### src/rtl/seven_seg_scan_ctrl.sv
// Time-multiplexed seven-segment scan controller with frame-aligned double-buffered digit codes.
// Optional leading-zero blanking is enabled by defining LEADING_ZERO_BLANK_EN.
module seven_seg_scan_ctrl #(
    parameter int NDIG  = 8,
    parameter int DIV   = 100000,
    parameter int GUARD = 16
) (
    input  logic              i_clk,
    input  logic              i_rst,
    input  logic              i_load,
    input  logic [7*NDIG-1:0] i_digits_in,
    output logic              o_pending,
    output logic [6:0]        o_d,
    output logic [NDIG-1:0]   o_an_n,
    output logic              o_frame_tick
);

    localparam int CW = (DIV > 1) ? $clog2(DIV) : 1;
    localparam int IW = (NDIG > 1) ? $clog2(NDIG) : 1;
    localparam logic [CW-1:0] CNT_MAX   = CW'(DIV - 1);
    localparam logic [CW-1:0] CNT_GUARD = CW'(GUARD);
    localparam logic [IW-1:0] IDX_MAX   = IW'(NDIG - 1);
    localparam logic [6:0]    CODE_BLANK = 7'h40;

    if (NDIG < 1 || NDIG > 8) begin : g_bad_ndig
        $fatal(1, "seven_seg_scan_ctrl: NDIG must be in 1..8");
    end
    if (DIV <= GUARD) begin : g_bad_div
        $fatal(1, "seven_seg_scan_ctrl: DIV must be greater than GUARD");
    end
    if (GUARD < 1) begin : g_bad_guard
        $fatal(1, "seven_seg_scan_ctrl: GUARD must be at least 1");
    end

    typedef enum logic {StBlank, StDrive} state_t;

    logic [CW-1:0]     r_cnt, w_cnt_d;
    logic [IW-1:0]     r_idx, w_idx_d;
    state_t            r_state, w_state_d;
    logic [7*NDIG-1:0] r_active, w_active_d;
    logic [7*NDIG-1:0] r_shadow, w_shadow_d;
    logic              r_pending, w_pending_d;
    logic [6:0]        r_d, w_d_d;
    logic [NDIG-1:0]   r_an_n, w_an_n_d;
    logic              r_frame_tick, w_frame_tick_d;
    logic              w_wrap, w_boundary;
    logic [NDIG-1:0]   w_blank_mask;
    logic [6:0]        w_code;

    assign w_wrap     = (r_cnt == CNT_MAX);
    assign w_boundary = (r_cnt == '0) && (r_idx == '0);

    always_comb begin
        w_cnt_d = w_wrap ? '0 : r_cnt + 1'b1;
        w_idx_d = r_idx;
        if (w_wrap) begin
            w_idx_d = (r_idx == IDX_MAX) ? '0 : r_idx + 1'b1;
        end
    end

    // A load landing on the boundary bypasses the shadow and drops whatever it held.
    always_comb begin
        w_active_d  = r_active;
        w_shadow_d  = r_shadow;
        w_pending_d = r_pending;
        if (w_boundary) begin
            if (i_load) begin
                w_active_d = i_digits_in;
            end else if (r_pending) begin
                w_active_d = r_shadow;
            end
            w_pending_d = 1'b0;
        end else if (i_load) begin
            w_shadow_d  = i_digits_in;
            w_pending_d = 1'b1;
        end
    end

    always_comb begin
        w_state_d = r_state;
        case (r_state)
            StBlank: if (w_cnt_d == CNT_GUARD) w_state_d = StDrive;
            StDrive: if (w_wrap) w_state_d = StBlank;
            default: w_state_d = StBlank;
        endcase
    end

`ifdef LEADING_ZERO_BLANK_EN
    always_comb begin
        logic w_lead;
        w_lead       = 1'b1;
        w_blank_mask = '0;
        for (int i = NDIG - 1; i >= 1; i--) begin
            if (w_lead && (w_active_d[7*i +: 7] == 7'h00)) begin
                w_blank_mask[i] = 1'b1;
            end else begin
                w_lead = 1'b0;
            end
        end
    end
`else
    assign w_blank_mask = '0;
`endif

    // Outputs are registered from next-state values so they match (cnt, idx) of their own cycle.
    always_comb begin
        w_code = CODE_BLANK;
        for (int i = 0; i < NDIG; i++) begin
            if (w_idx_d == IW'(i)) begin
                w_code = w_blank_mask[i] ? CODE_BLANK : w_active_d[7*i +: 7];
            end
        end
    end

    always_comb begin
        w_an_n_d       = '1;
        w_d_d          = CODE_BLANK;
        w_frame_tick_d = (w_cnt_d == '0) && (w_idx_d == '0);
        if (w_state_d == StDrive) begin
            w_d_d = w_code;
            for (int i = 0; i < NDIG; i++) begin
                if (w_idx_d == IW'(i)) begin
                    w_an_n_d[i] = 1'b0;
                end
            end
        end
    end

    always_ff @(posedge i_clk) begin
        if (i_rst) begin
            r_cnt        <= '0;
            r_idx        <= '0;
            r_state      <= StBlank;
            r_active     <= {NDIG{CODE_BLANK}};
            r_shadow     <= {NDIG{CODE_BLANK}};
            r_pending    <= 1'b0;
            r_d          <= CODE_BLANK;
            r_an_n       <= '1;
            r_frame_tick <= 1'b0;
        end else begin
            r_cnt        <= w_cnt_d;
            r_idx        <= w_idx_d;
            r_state      <= w_state_d;
            r_active     <= w_active_d;
            r_shadow     <= w_shadow_d;
            r_pending    <= w_pending_d;
            r_d          <= w_d_d;
            r_an_n       <= w_an_n_d;
            r_frame_tick <= w_frame_tick_d;
        end
    end

    assign o_pending    = r_pending;
    assign o_d          = r_d;
    assign o_an_n       = r_an_n;
    assign o_frame_tick = r_frame_tick;

endmodule
### config.mk
export PLATFORM = asap7
export DESIGN_NAME = seven_seg_scan_ctrl
export DESIGN_NICKNAME = d
export VERILOG_FILES = /design/src/rtl/seven_seg_scan_ctrl.sv
export SDC_FILE = /design/constraint.sdc
export NUM_CORES = 1
export LEC_CHECK = 0
export BUFFER_PORTS_ARGS = -buffer_cell BUFx4_ASAP7_75t_R
export CAP_MARGIN = 30
export CORE_ASPECT_RATIO = 0.7
export CORE_MARGIN = 1.2
export CORE_UTILIZATION = 45
export CORNER = BC
export CTS_CLUSTER_DIAMETER = 50
export CTS_CLUSTER_SIZE = 20
export DETAILED_ROUTE_END_ITERATION = 10
export PLACE_DENSITY = 0.65
export SYNTH_ARGS = -nofsm -noshare
export SYNTH_HDL_FRONTEND = slang
export SYNTH_SLANG_ARGS = --single-unit
### constraint.sdc
# times in ps, capacitances in fF
create_clock -name i_clk -period 340 [get_ports i_clk]
set_input_delay 17 -clock i_clk [delete_from_list [all_inputs] [get_ports i_clk]]
set_output_delay 17 -clock i_clk [all_outputs]
set_load 5 [all_outputs]
==> impl_metrics.toml, run 1 <==
[status]
status = "finished, final reports clean"

[yosys]
count_of_mapped_cells_out_of_synthesis = 810
post_synth.cell_area_avg_sq_um = 0.133
syn-num-nets = 869
yosys.cell_types.count = 39
ys.flop_type = "DFFHQNx1_ASAP7_75t_R"
postSynthRegisterBits = 150
yosysWarnings = 1
asyncSetResetFlopFracSynth_pct = 0
mappedNetlistArea_sq_um = 108
seq_area_frac_synth_pct = 40.5

[sta]
worst-slew-pin-transition_ps = 131
report.final.hold_viol_count = 0
final_report_max_slew_violation_count = 0
timing.setup.tns_ps = 0
finalWorstPathRequiredPeriod_ps = 310
postLayoutSetupSlackWorst_ps = 30.0
timing.fmax_mhz = 3230
clock_skew_ps = 5.31
layout_worst_path_cycle_share_pct = 91.2
rsz0062_at_grt = "no"
slew_headroom_pct = 59.0
finalSetupViolCount = 0

[routing]
detail-route-antenna-nets = 0
drt-m2-wl_um = 1070
wirelength_um = 2450
routedWlPerCell_um = 2.23
num_vias = 8188
detailroute.wirelength.m4_um = 223
detailroute.wirelength.m3_um = 1100
drtIter0Drc = 224
drtPass1Iterations = 4
remaining_drc_errors = 0
drt-vias-per-instance = 7.46

[setup_path]
critical_path_class = "reg -> reg"
crit_path_max_fanout = 9
startpoint_type = "flip-flop"
worstPathArrival_ps = 368
cp_data_required_time_ps = 398
critical_path.endpoint_type = "flip-flop"

[power_and_ir_drop]
cellLeakagePower_nw = 84.3
power_density_mw_per_mm2 = 13800
vdd_drop_max_uv = 4950

[clock_network]
cts_tree = "done"
cts.root.buffer_cell = "BUFx4_ASAP7_75t_R"
worst_skew_pair.late_latency_ps = 65
number_of_buffers_inserted_during_clock_tree_synthesis = 17
cts_max_path_buffers = 2
clkSinkCount = 150
post_cts_resize_count = 0
clk_transition_reported_paths_ps = 13
cts.htree.levels = 4

[floorplanning]
core_area_sq_um = 234
start_util_pct = 46.1
die_area_sq_um = 321
die_height_um = 15.4
horizontal_extent_of_the_die_um = 20.9
ioPinCount = 76
placement_rows = 47

[run]
max-cap-violations = 0

[finish]
layout-drive-gt1-share_pct = 45.6
final.fill_count = 1175
layout.core_utilization_pct = 55.9
total_number_of_nets_in_the_final_design = 1049
total_non_filler_cell_area_in_the_finished_layout_sq_um = 131
antenna_cells = 0
area_delta_synth_final_pct = 21.1

[worst_hold_path]
holdCritPathClass = "in -> reg"

[placement]
place.detailed.hpwl_um = 1660
finalWeightedCongestion = 0.562
dp_worst_setup_slack_ps = 30.9
detailed_place.area_sq_um = 115
port_buffers = 75

[grt]
grt_remaining_overflow = 0
grt_usage_pct = 9.35
grt_pass1_vias = 7572
wire_length_of_the_first_global_routing_pass_um = 3830
grt_start_max_net_pins = 102
## final cells by class
| cell class | instances | area (sq um) | area share, % |
|---|---|---|---|
| flip-flops and latches | 150 | 43.7 | 33.4 |
| inverters | 62 | 2.73 | 2.08 |
| clock buffers | 20 | 4.36 | 3.33 |
| repair buffers | 228 | 19.4 | 14.8 |
| clock inverters | 12 | 1.71 | 1.30 |
| well taps | 94 | 2.74 | 2.09 |
| multi-input cells | 531 | 56.3 | 43.0 |
## final timing paths
check,from,end,slack [ps],cells past startpoint
worst min register to register,r_active[20],r_active[20],44,2
worst min-delay path,i_digits_in[52],r_shadow[52],3,4
worst max register to register,r_cnt[9],o_d[1],30,7
worst max-delay path,r_cnt[9],o_d[1],30,7
## power breakdown
| part | internal (W) | switching (W) | total [W] |
|---|---|---|---|
| Sequential | 0.000735 | 0.0000277 | 0.000763 |
| Clock | 0.000392 | 0.000309 | 0.000701 |
| Combinational | 0.000175 | 0.000173 | 0.000348 |
| Total | 0.00130 | 0.000510 | 0.00181 |
## timing repair
action | 4_1_cts | 5_1_grt
hold endpoints to repair | 103 | 21
setup buffers | 0 | 0
hold buffers | 118 | 16
## stage by stage
stage               cells  power (W)  hold WS, ps
floorplan             810    0.00104         22.7
global placement      931    0.00109         42.6
detailed placement    931    0.00110         43.2
CTS                  1081    0.00181       0.0180
global route         1097    0.00186        0.288
finish               1097    0.00181         3.26
## cell families (layout without fill, tap and decap cells)
| kind of cell | Yosys count | count (layout) | synth area share [%] |
|---|---|---|---|
| AND/OR/NAND/NOR | 283 | 283 | 24.1 |
| AO/OA/AOI/OAI | 242 | 242 | 27.0 |
| flip-flops | 150 | 150 | 40.5 |
| buffers and inverters | 129 | 322 | 7.47 |
| XOR/XNOR | 6 | 6 | 0.890 |
## Yosys cell counts, types with 2 or more instances
master | instances | share of area (%)
OA21x2_ASAP7_75t_R | 45 | 4.2
XOR2x2_ASAP7_75t_R | 4 | 0.59
AO22x1_ASAP7_75t_R | 43 | 5.2
AND2x2_ASAP7_75t_R | 49 | 4.0
BUFx6f_ASAP7_75t_R | 3 | 0.40
OAI21x1_ASAP7_75t_R | 9 | 0.97
OR5x1_ASAP7_75t_R | 3 | 0.32
OR4x1_ASAP7_75t_R | 2 | 0.19
AO222x2_ASAP7_75t_R | 5 | 0.81
AND4x1_ASAP7_75t_R | 13 | 1.2
NAND2x1_ASAP7_75t_R | 107 | 8.7
AOI22x1_ASAP7_75t_R | 4 | 0.54
OR2x2_ASAP7_75t_R | 19 | 1.5
NAND3x1_ASAP7_75t_R | 2 | 0.30
OA22x2_ASAP7_75t_R | 9 | 1.2
AO221x1_ASAP7_75t_R | 8 | 1.1
AO21x1_ASAP7_75t_R | 27 | 2.2
AO32x1_ASAP7_75t_R | 7 | 0.76
OA211x2_ASAP7_75t_R | 49 | 5.3
NOR2x1_ASAP7_75t_R | 33 | 2.7
AOI211x1_ASAP7_75t_R | 2 | 0.32
BUFx3_ASAP7_75t_R | 5 | 0.40
XNOR2x2_ASAP7_75t_R | 2 | 0.30
DFFHQNx1_ASAP7_75t_R | 150 | 40
AND3x1_ASAP7_75t_R | 19 | 1.5
NAND2x2_ASAP7_75t_R | 8 | 1.1
INVx1_ASAP7_75t_R | 62 | 2.5
AOI21x1_ASAP7_75t_R | 9 | 0.97
OR3x1_ASAP7_75t_R | 23 | 1.9
BUFx2_ASAP7_75t_R | 58 | 3.9
OAI22x1_ASAP7_75t_R | 23 | 3.1
## metal layers
metal	GRT usage [%]	part of all wire (%)	vias to the layer above
M1	-	-	3178
M2	23.6	44	4499
M3	17.2	45	440
M4	2.85	9.1	71
M5	1.91	2.3	0
M6	0	0	0
M7	0	0	-
## placed cells by master, fill, tap and decap left out, types with 3 or more instances in the layout
cell type             count
NAND2x2_ASAP7_75t_R       8
INVx1_ASAP7_75t_R        61
BUFx6f_ASAP7_75t_R        5
OA22x2_ASAP7_75t_R        9
AND3x1_ASAP7_75t_R       19
INVx6_ASAP7_75t_R         5
AO32x1_ASAP7_75t_R        7
AND2x2_ASAP7_75t_R       49
BUFx4_ASAP7_75t_R        76
INVx5_ASAP7_75t_R         3
AOI21x1_ASAP7_75t_R       9
AO21x1_ASAP7_75t_R       26
DFFHQNx1_ASAP7_75t_R    150
NAND2x1_ASAP7_75t_R     107
OR5x1_ASAP7_75t_R         3
NOR2x1_ASAP7_75t_R       33
AO222x2_ASAP7_75t_R       5
AOI22x1_ASAP7_75t_R       4
OAI22x1_ASAP7_75t_R      23
AND4x1_ASAP7_75t_R       13
BUFx3_ASAP7_75t_R        14
XOR2x2_ASAP7_75t_R        4
BUFx10_ASAP7_75t_R       16
BUFx2_ASAP7_75t_R       134
OA211x2_ASAP7_75t_R      49
AO221x1_ASAP7_75t_R       8
AO22x1_ASAP7_75t_R       43
OAI21x1_ASAP7_75t_R       9
OR3x1_ASAP7_75t_R        23
OR2x2_ASAP7_75t_R        19
OA21x2_ASAP7_75t_R       45
## registers in the layout, indices dropped and copies added, names as in the netlist
signal / flops
r_cnt: 17
o_an_n: 8
o_d: 7
r_state: 1
r_shadow: 56
o_frame_tick: 1
r_idx: 3
r_active: 56
o_pending: 1
## critical path: stages, from the launching register on
cell and delay [ps]:
DFFHQNx1_ASAP7_75t_R 50, OR5x1_ASAP7_75t_R 35, OR5x1_ASAP7_75t_R 51, OR3x2_ASAP7_75t_R 36, AND4x1_ASAP7_75t_R 38, AO222x2_ASAP7_75t_R 42, AO221x1_ASAP7_75t_R 27, OA21x2_ASAP7_75t_R 20
(Power assumes the default switching activity.)
==> run 2: changes to the inputs <==
Settings changed: PLACE_DENSITY 0.65 to unset, PLACE_DENSITY_LB_ADDON set to 0.3.
==> run 2 against run 1 <==
Net effect:
- first-iteration DRC count increased by 7.6%
- non-clock buffer count decreased by 14
- global-route usage is essentially flat
- final area shrank 0.48%
- power about the same
- clock skew shrank 0.39 ps
- sequential share of layout area rose by 0.16 points
==> impl_metrics.toml, run 2 (same netlist as run 1, synthesis figures left out) <==
[status]
status = "finished, final reports clean"

[routing]
routedWlPerCell_um = 2.23
drt-vias-per-instance = 7.46
num_vias = 8084
detailroute.wirelength.m4_um = 247
drtIter0Drc = 241
detailroute.wirelength.m3_um = 1020
remaining_drc_errors = 0
drt-m2-wl_um = 1110
wirelength_um = 2420
drtPass1Iterations = 4
detail-route-antenna-nets = 0

[setup_path]
crit_path_max_fanout = 29
crit_path_cell_trace = "AND4x1 -> AND4x1 -> NAND2x2 -> NOR2x1 -> BUFx6f -> OA22x2 -> AO32x1 -> AO211x2 -> NAND3x2"
timing.critical_path.depth = 9
regToRegSetupSlack_ps = 29
cp_data_required_time_ps = 391
worstPathArrival_ps = 361
critical_path_buf_inv_count = 1
timing.critical_path.mode_cell = "AND4x1_ASAP7_75t_R"
critical_path_class = "reg -> reg"
startpoint_type = "flip-flop"
critPathMaxStageDelay_ps = 55
critical_path.startpoint = "r_cnt[8]"
critPathSlowestCell = "DFFHQNx1_ASAP7_75t_R"
worst_r2r_path_depth = 9
crit_end = "o_d[6]"
regToRegStartpoint = "r_cnt[8]"
rr_endpoint = "o_d[6]"
critical_path.endpoint_type = "flip-flop"
timing.critical_path.max_delay_family = "simple AND/OR/NAND/NOR gates"

[grt]
grt_start_max_net_pins = 102
grt_usage_pct = 9.31
grt_remaining_overflow = 0
wire_length_of_the_first_global_routing_pass_um = 3780
grt_pass1_vias = 7217
grtUsagem4_pct = 2.19
top_usage_layer = "M2"
gr-usage-m3_pct = 15.5
grt_use_m2_pct = 25.9

[worst_hold_path]
holdCritPathClass = "in -> reg"
hold_crit_start = "i_digits_in[12]"

[floorplanning]
die_height_um = 15.4
horizontal_extent_of_the_die_um = 20.9
ioPinCount = 76
die_area_sq_um = 321
core_area_sq_um = 234
placement_rows = 47
start_util_pct = 46.1

[clock_network]
cts.htree.levels = 4
cts_max_path_buffers = 2
cts.root.buffer_cell = "BUFx4_ASAP7_75t_R"
post_cts_resize_count = 0
clkSinkCount = 150
number_of_buffers_inserted_during_clock_tree_synthesis = 17
worst_skew_pair.late_latency_ps = 64
clk_transition_reported_paths_ps = 13
cts_tree = "done"

[sta]
worst-slew-pin-transition_ps = 153
finalWorstPathRequiredPeriod_ps = 311
final_report_max_slew_violation_count = 0
clock_skew_ps = 4.92
report.final.hold_viol_count = 0
layout_worst_path_cycle_share_pct = 91.4
slew_headroom_pct = 52.3
finalSetupViolCount = 0
timing.fmax_mhz = 3220
rsz0062_at_grt = "no"
timing.setup.tns_ps = 0

[power_and_ir_drop]
cellLeakagePower_nw = 84.8
power_density_mw_per_mm2 = 13900
vdd_drop_max_uv = 4120

[run]
max-cap-violations = 0

[placement]
place.detailed.hpwl_um = 1580
finalWeightedCongestion = 0.560
port_buffers = 75
placedCellCount = 933

[finish]
number_of_standard_cells_in_the_final_layout_excluding_fillers = 1083
final.fill_count = 1172
layout-drive-gt1-share_pct = 44.9
most-common-layout-cells = "150 x DFFHQNx1_ASAP7_75t_R, 119 x BUFx2_ASAP7_75t_R, 106 x NAND2x1_ASAP7_75t_R"
total_number_of_nets_in_the_final_design = 1035
reg_top3 = "r_active (56), r_shadow (56), r_cnt (17)"
area_delta_synth_final_pct = 20.6
final_common_cell = "DFFHQNx1_ASAP7_75t_R"
antenna_cells = 0
[run 2: stage by stage]
stage               area, sq um  worst slack [ps]  power (W)  util [%]  hold slack [ps]
finish                      130              29.3    0.00181      55.6             2.53
global route                130              21.1    0.00185      55.6           0.0467
CTS                         130              31.5    0.00181      55.4           0.0504
detailed placement          116              28.9    0.00110      49.4             42.4
global placement            116              31.9    0.00109      49.4             42.1
floorplan                   108              58.9    0.00104         -             22.7
[run 2: final cells by class]
cell class / count / area [sq um] / area share, %
inverter: 62 / 2.73 / 2.09
timing repair buffer: 214 / 18.9 / 14.5
clock buffer: 22 / 4.67 / 3.58
multi-input combinational: 531 / 56.3 / 43.2
clock inverter: 10 / 1.18 / 0.906
sequential: 150 / 43.7 / 33.6
tap: 94 / 2.74 / 2.10
[run 2: worst register-to-register path: cells and delay by family, from the launching register on]
kind | cells | stage delay [ps]
AOI/OAI and AO/OA | 3 | 96
and+or+nand+nor | 5 | 126
DFF | 1 | 55
buffers and inverters | 1 | 23
[run 2: how the worst min path moves through the flow]
stage,slack (ps),endpoint,depth (start not counted)
2_1_floorplan,23,r_active[6],2
3_3_place_gp,42,r_active[41],2
3_5_place_dp,42,r_active[41],2
4_1_cts,0.05,r_shadow[20],4
5_1_grt,0.05,r_active[52],4
6_report,3,r_active[12],4
[run 2: repair_timing]
| item | CTS | global route |
|---|---|---|
| hold buffers | 113 | 5 |
| hold endpoints to repair | 93 | 7 |
| setup buffers | 0 | 0 |
[run 2: metal layers]
metal	vias to the layer above	part of all wire, %
M7	-	0
M1	3150	-
M6	0	0
M5	0	2.0
M2	4415	46
M3	464	42
M4	55	10
[run 2: power breakdown]
group | internal [W] | switching, W
Sequential | 0.000736 | 0.0000281
Clock | 0.000407 | 0.000297
Combinational | 0.000175 | 0.000169
==> run 3: changes to the inputs <==
==> constraint.sdc (replaced) <==
# times in ps, capacitances in fF
create_clock -name i_clk -period 340 [get_ports i_clk]
set_input_delay 34 -clock i_clk [delete_from_list [all_inputs] [get_ports i_clk]]
set_output_delay 34 -clock i_clk [all_outputs]
set_load 5 [all_outputs]
==> run 3 against run 2 <==
Net effect:
- sequential power about the same
- routed wire length shrank 1.7%
- clock power increased by 6.8%
- die area is the same
- flip-flop and latch count unchanged
- setup slack better by 5.4 ps
- maximum frequency is 1.8% higher
- via count is 3.5% lower
- first-iteration DRC count is 32% lower
- combinational power shrank 5%
- non-clock buffer count shrank 61
- critical endpoint is now o_an_n[5]
- highest routed layer unchanged
==> impl_metrics.toml, run 3 (same netlist as run 1, synthesis figures left out) <==
[sta]
timing.fmax_mhz = 3280
report.final.hold_viol_count = 0
rsz0062_at_grt = "no"
layout_worst_path_cycle_share_pct = 89.8
timing.setup.tns_ps = 0
finalWorstPathRequiredPeriod_ps = 305
clock_skew_ps = 8.12
worst-slew-pin-transition_ps = 136
finalSetupViolCount = 0
final_report_max_slew_violation_count = 0
slew_headroom_pct = 57.4

[setup_path]
critical_path.startpoint = "r_cnt[10]"
critPathMaxStageDelay_ps = 51
critical_path.endpoint_type = "flip-flop"
timing.critical_path.max_delay_family = "simple AND/OR/NAND/NOR gates"
startpoint_type = "flip-flop"
critPathSlowestCell = "OR5x1_ASAP7_75t_R"
regToRegStartpoint = "r_cnt[10]"
timing.critical_path.mode_cell = "OR5x1_ASAP7_75t_R"
worstPathArrival_ps = 366
regToRegSetupSlack_ps = 35
crit_path_max_fanout = 9
rr_endpoint = "o_an_n[5]"
timing.critical_path.depth = 9
cp_data_required_time_ps = 401
worst_r2r_path_depth = 9
crit_path_cell_trace = "OR5x1 -> OR5x1 -> OR2x6 -> AO21x1 -> AO221x1 -> OR3x1 -> OAI22x1 -> BUFx6f -> NAND2x2"
crit_end = "o_an_n[5]"
critical_path_class = "reg -> reg"
critical_path_buf_inv_count = 1

[clock_network]
worst_skew_pair.late_latency_ps = 67
cts_tree = "done"
cts.htree.levels = 4
clk_transition_reported_paths_ps = 13
clkSinkCount = 150
cts_setup_buffers = 0
cts_max_path_buffers = 2
cts.root.buffer_cell = "BUFx4_ASAP7_75t_R"
number_of_buffers_inserted_during_clock_tree_synthesis = 17

[routing]
drtIter0Drc = 163
drtPass1Iterations = 4
wirelength_um = 2380
drt-vias-per-instance = 7.63
routedWlPerCell_um = 2.33
remaining_drc_errors = 0
detailroute.wirelength.m3_um = 1020
drt-m2-wl_um = 1100
detail-route-antenna-nets = 0
detailroute.wirelength.m4_um = 226
num_vias = 7802

[finish]
register_area_sq_um = 43.7
reg_top3 = "r_active (56), r_shadow (56), r_cnt (17)"
antenna_cells = 0
final.fill_count = 1227
layout-drive-gt1-share_pct = 41.3
area_delta_synth_final_pct = 17.0
most-common-layout-cells = "150 x DFFHQNx1_ASAP7_75t_R, 106 x NAND2x1_ASAP7_75t_R, 76 x BUFx4_ASAP7_75t_R"
multi_input_comb_area_sq_um = 56.3
layout.core_utilization_pct = 53.9
final_common_cell = "DFFHQNx1_ASAP7_75t_R"
total_number_of_nets_in_the_final_design = 974

[floorplanning]
ioPinCount = 76
placement_rows = 47
horizontal_extent_of_the_die_um = 20.9
die_height_um = 15.4
core_area_sq_um = 234
die_area_sq_um = 321
start_util_pct = 46.1

[grt]
wire_length_of_the_first_global_routing_pass_um = 3660
grt_start_max_net_pins = 102
grt_usage_pct = 9.05
grt_pass1_vias = 6961
grt_remaining_overflow = 0

[placement]
finalWeightedCongestion = 0.564
port_buffers = 75
place.detailed.hpwl_um = 1630

[power_and_ir_drop]
power_density_mw_per_mm2 = 14600
cellLeakagePower_nw = 82.4
vdd_drop_max_uv = 5490

[run]
max-cap-violations = 0

[status]
status = "finished, final reports clean"

[worst_hold_path]
holdCritPathClass = "in -> reg"
-- run 3: cell types whose count changed in the layout (fill, tap and decap cells not counted) --
cell / previous run / this run
BUFx2_ASAP7_75t_R: 119 / 53
BUFx3_ASAP7_75t_R: 12 / 17
BUFx4f_ASAP7_75t_R: 1 / 0
CKINVDCx5p33_ASAP7_75t_R: 1 / 2
CKINVDCx6p67_ASAP7_75t_R: 0 / 1
INVx3_ASAP7_75t_R: 3 / 2
INVx5_ASAP7_75t_R: 4 / 3
INVx6_ASAP7_75t_R: 2 / 3
-- run 3: report_power, final --
| group | switching, W | internal [W] | leakage, nW |
|---|---|---|---|
| combinational | 0.000167 | 0.000160 | 53.1 |
| clock | 0.000310 | 0.000442 | 5.75 |
| sequential | 0.0000274 | 0.000735 | 23.6 |
-- run 3: through the flow --
step | setup WS (ps) | cell area, sq um | instances | power [W] | hold WS, ps
floorplan | 58.9 | 108 | 810 | 0.00104 | 39.7
finish | 34.8 | 126 | 1022 | 0.00184 | 3.50
global placement | 36.4 | 116 | 937 | 0.00109 | 42.6
detailed placement | 32.6 | 116 | 937 | 0.00109 | 42.9
global route | 27.7 | 126 | 1022 | 0.00188 | 0.943
CTS | 36.2 | 126 | 1018 | 0.00184 | 3.12
-- run 3: worst min path at each step --
stage | startpoint | endpoint | cells after the start
finish | i_rst | r_idx[2] | 2
global route | i_digits_in[43] | r_shadow[43] | 3
CTS | i_digits_in[41] | r_shadow[41] | 3
detailed placement | r_active[41] | r_active[41] | 2
global placement | r_active[34] | r_active[34] | 2
floorplan | i_digits_in[6] | r_active[6] | 2
-- run 3: cell type report --
class | instances | area share [%]
timing repair buffer | 153 | 11.2
clock inverter | 11 | 1.42
multi-input combinational | 531 | 44.6
clock buffer | 21 | 3.89
sequential | 150 | 34.6
inverter | 62 | 2.16
tap | 94 | 2.17
-- run 3: timing repair --
item / 4_1_cts / 5_1_grt
gates resized for setup: 0 / 0
hold buffers: 49 / 4
hold endpoints to repair: 49 / 4
-- run 3: routing by layer --
layer  GRT usage, %  up-vias  part of all wire [%]
M1                -     3028                     -
M7                0        -                     0
M6                0        0                     0
M3             15.3      444                    43
M5             1.69        0                   1.6
M4             2.66       56                   9.5
M2             24.6     4274                    46
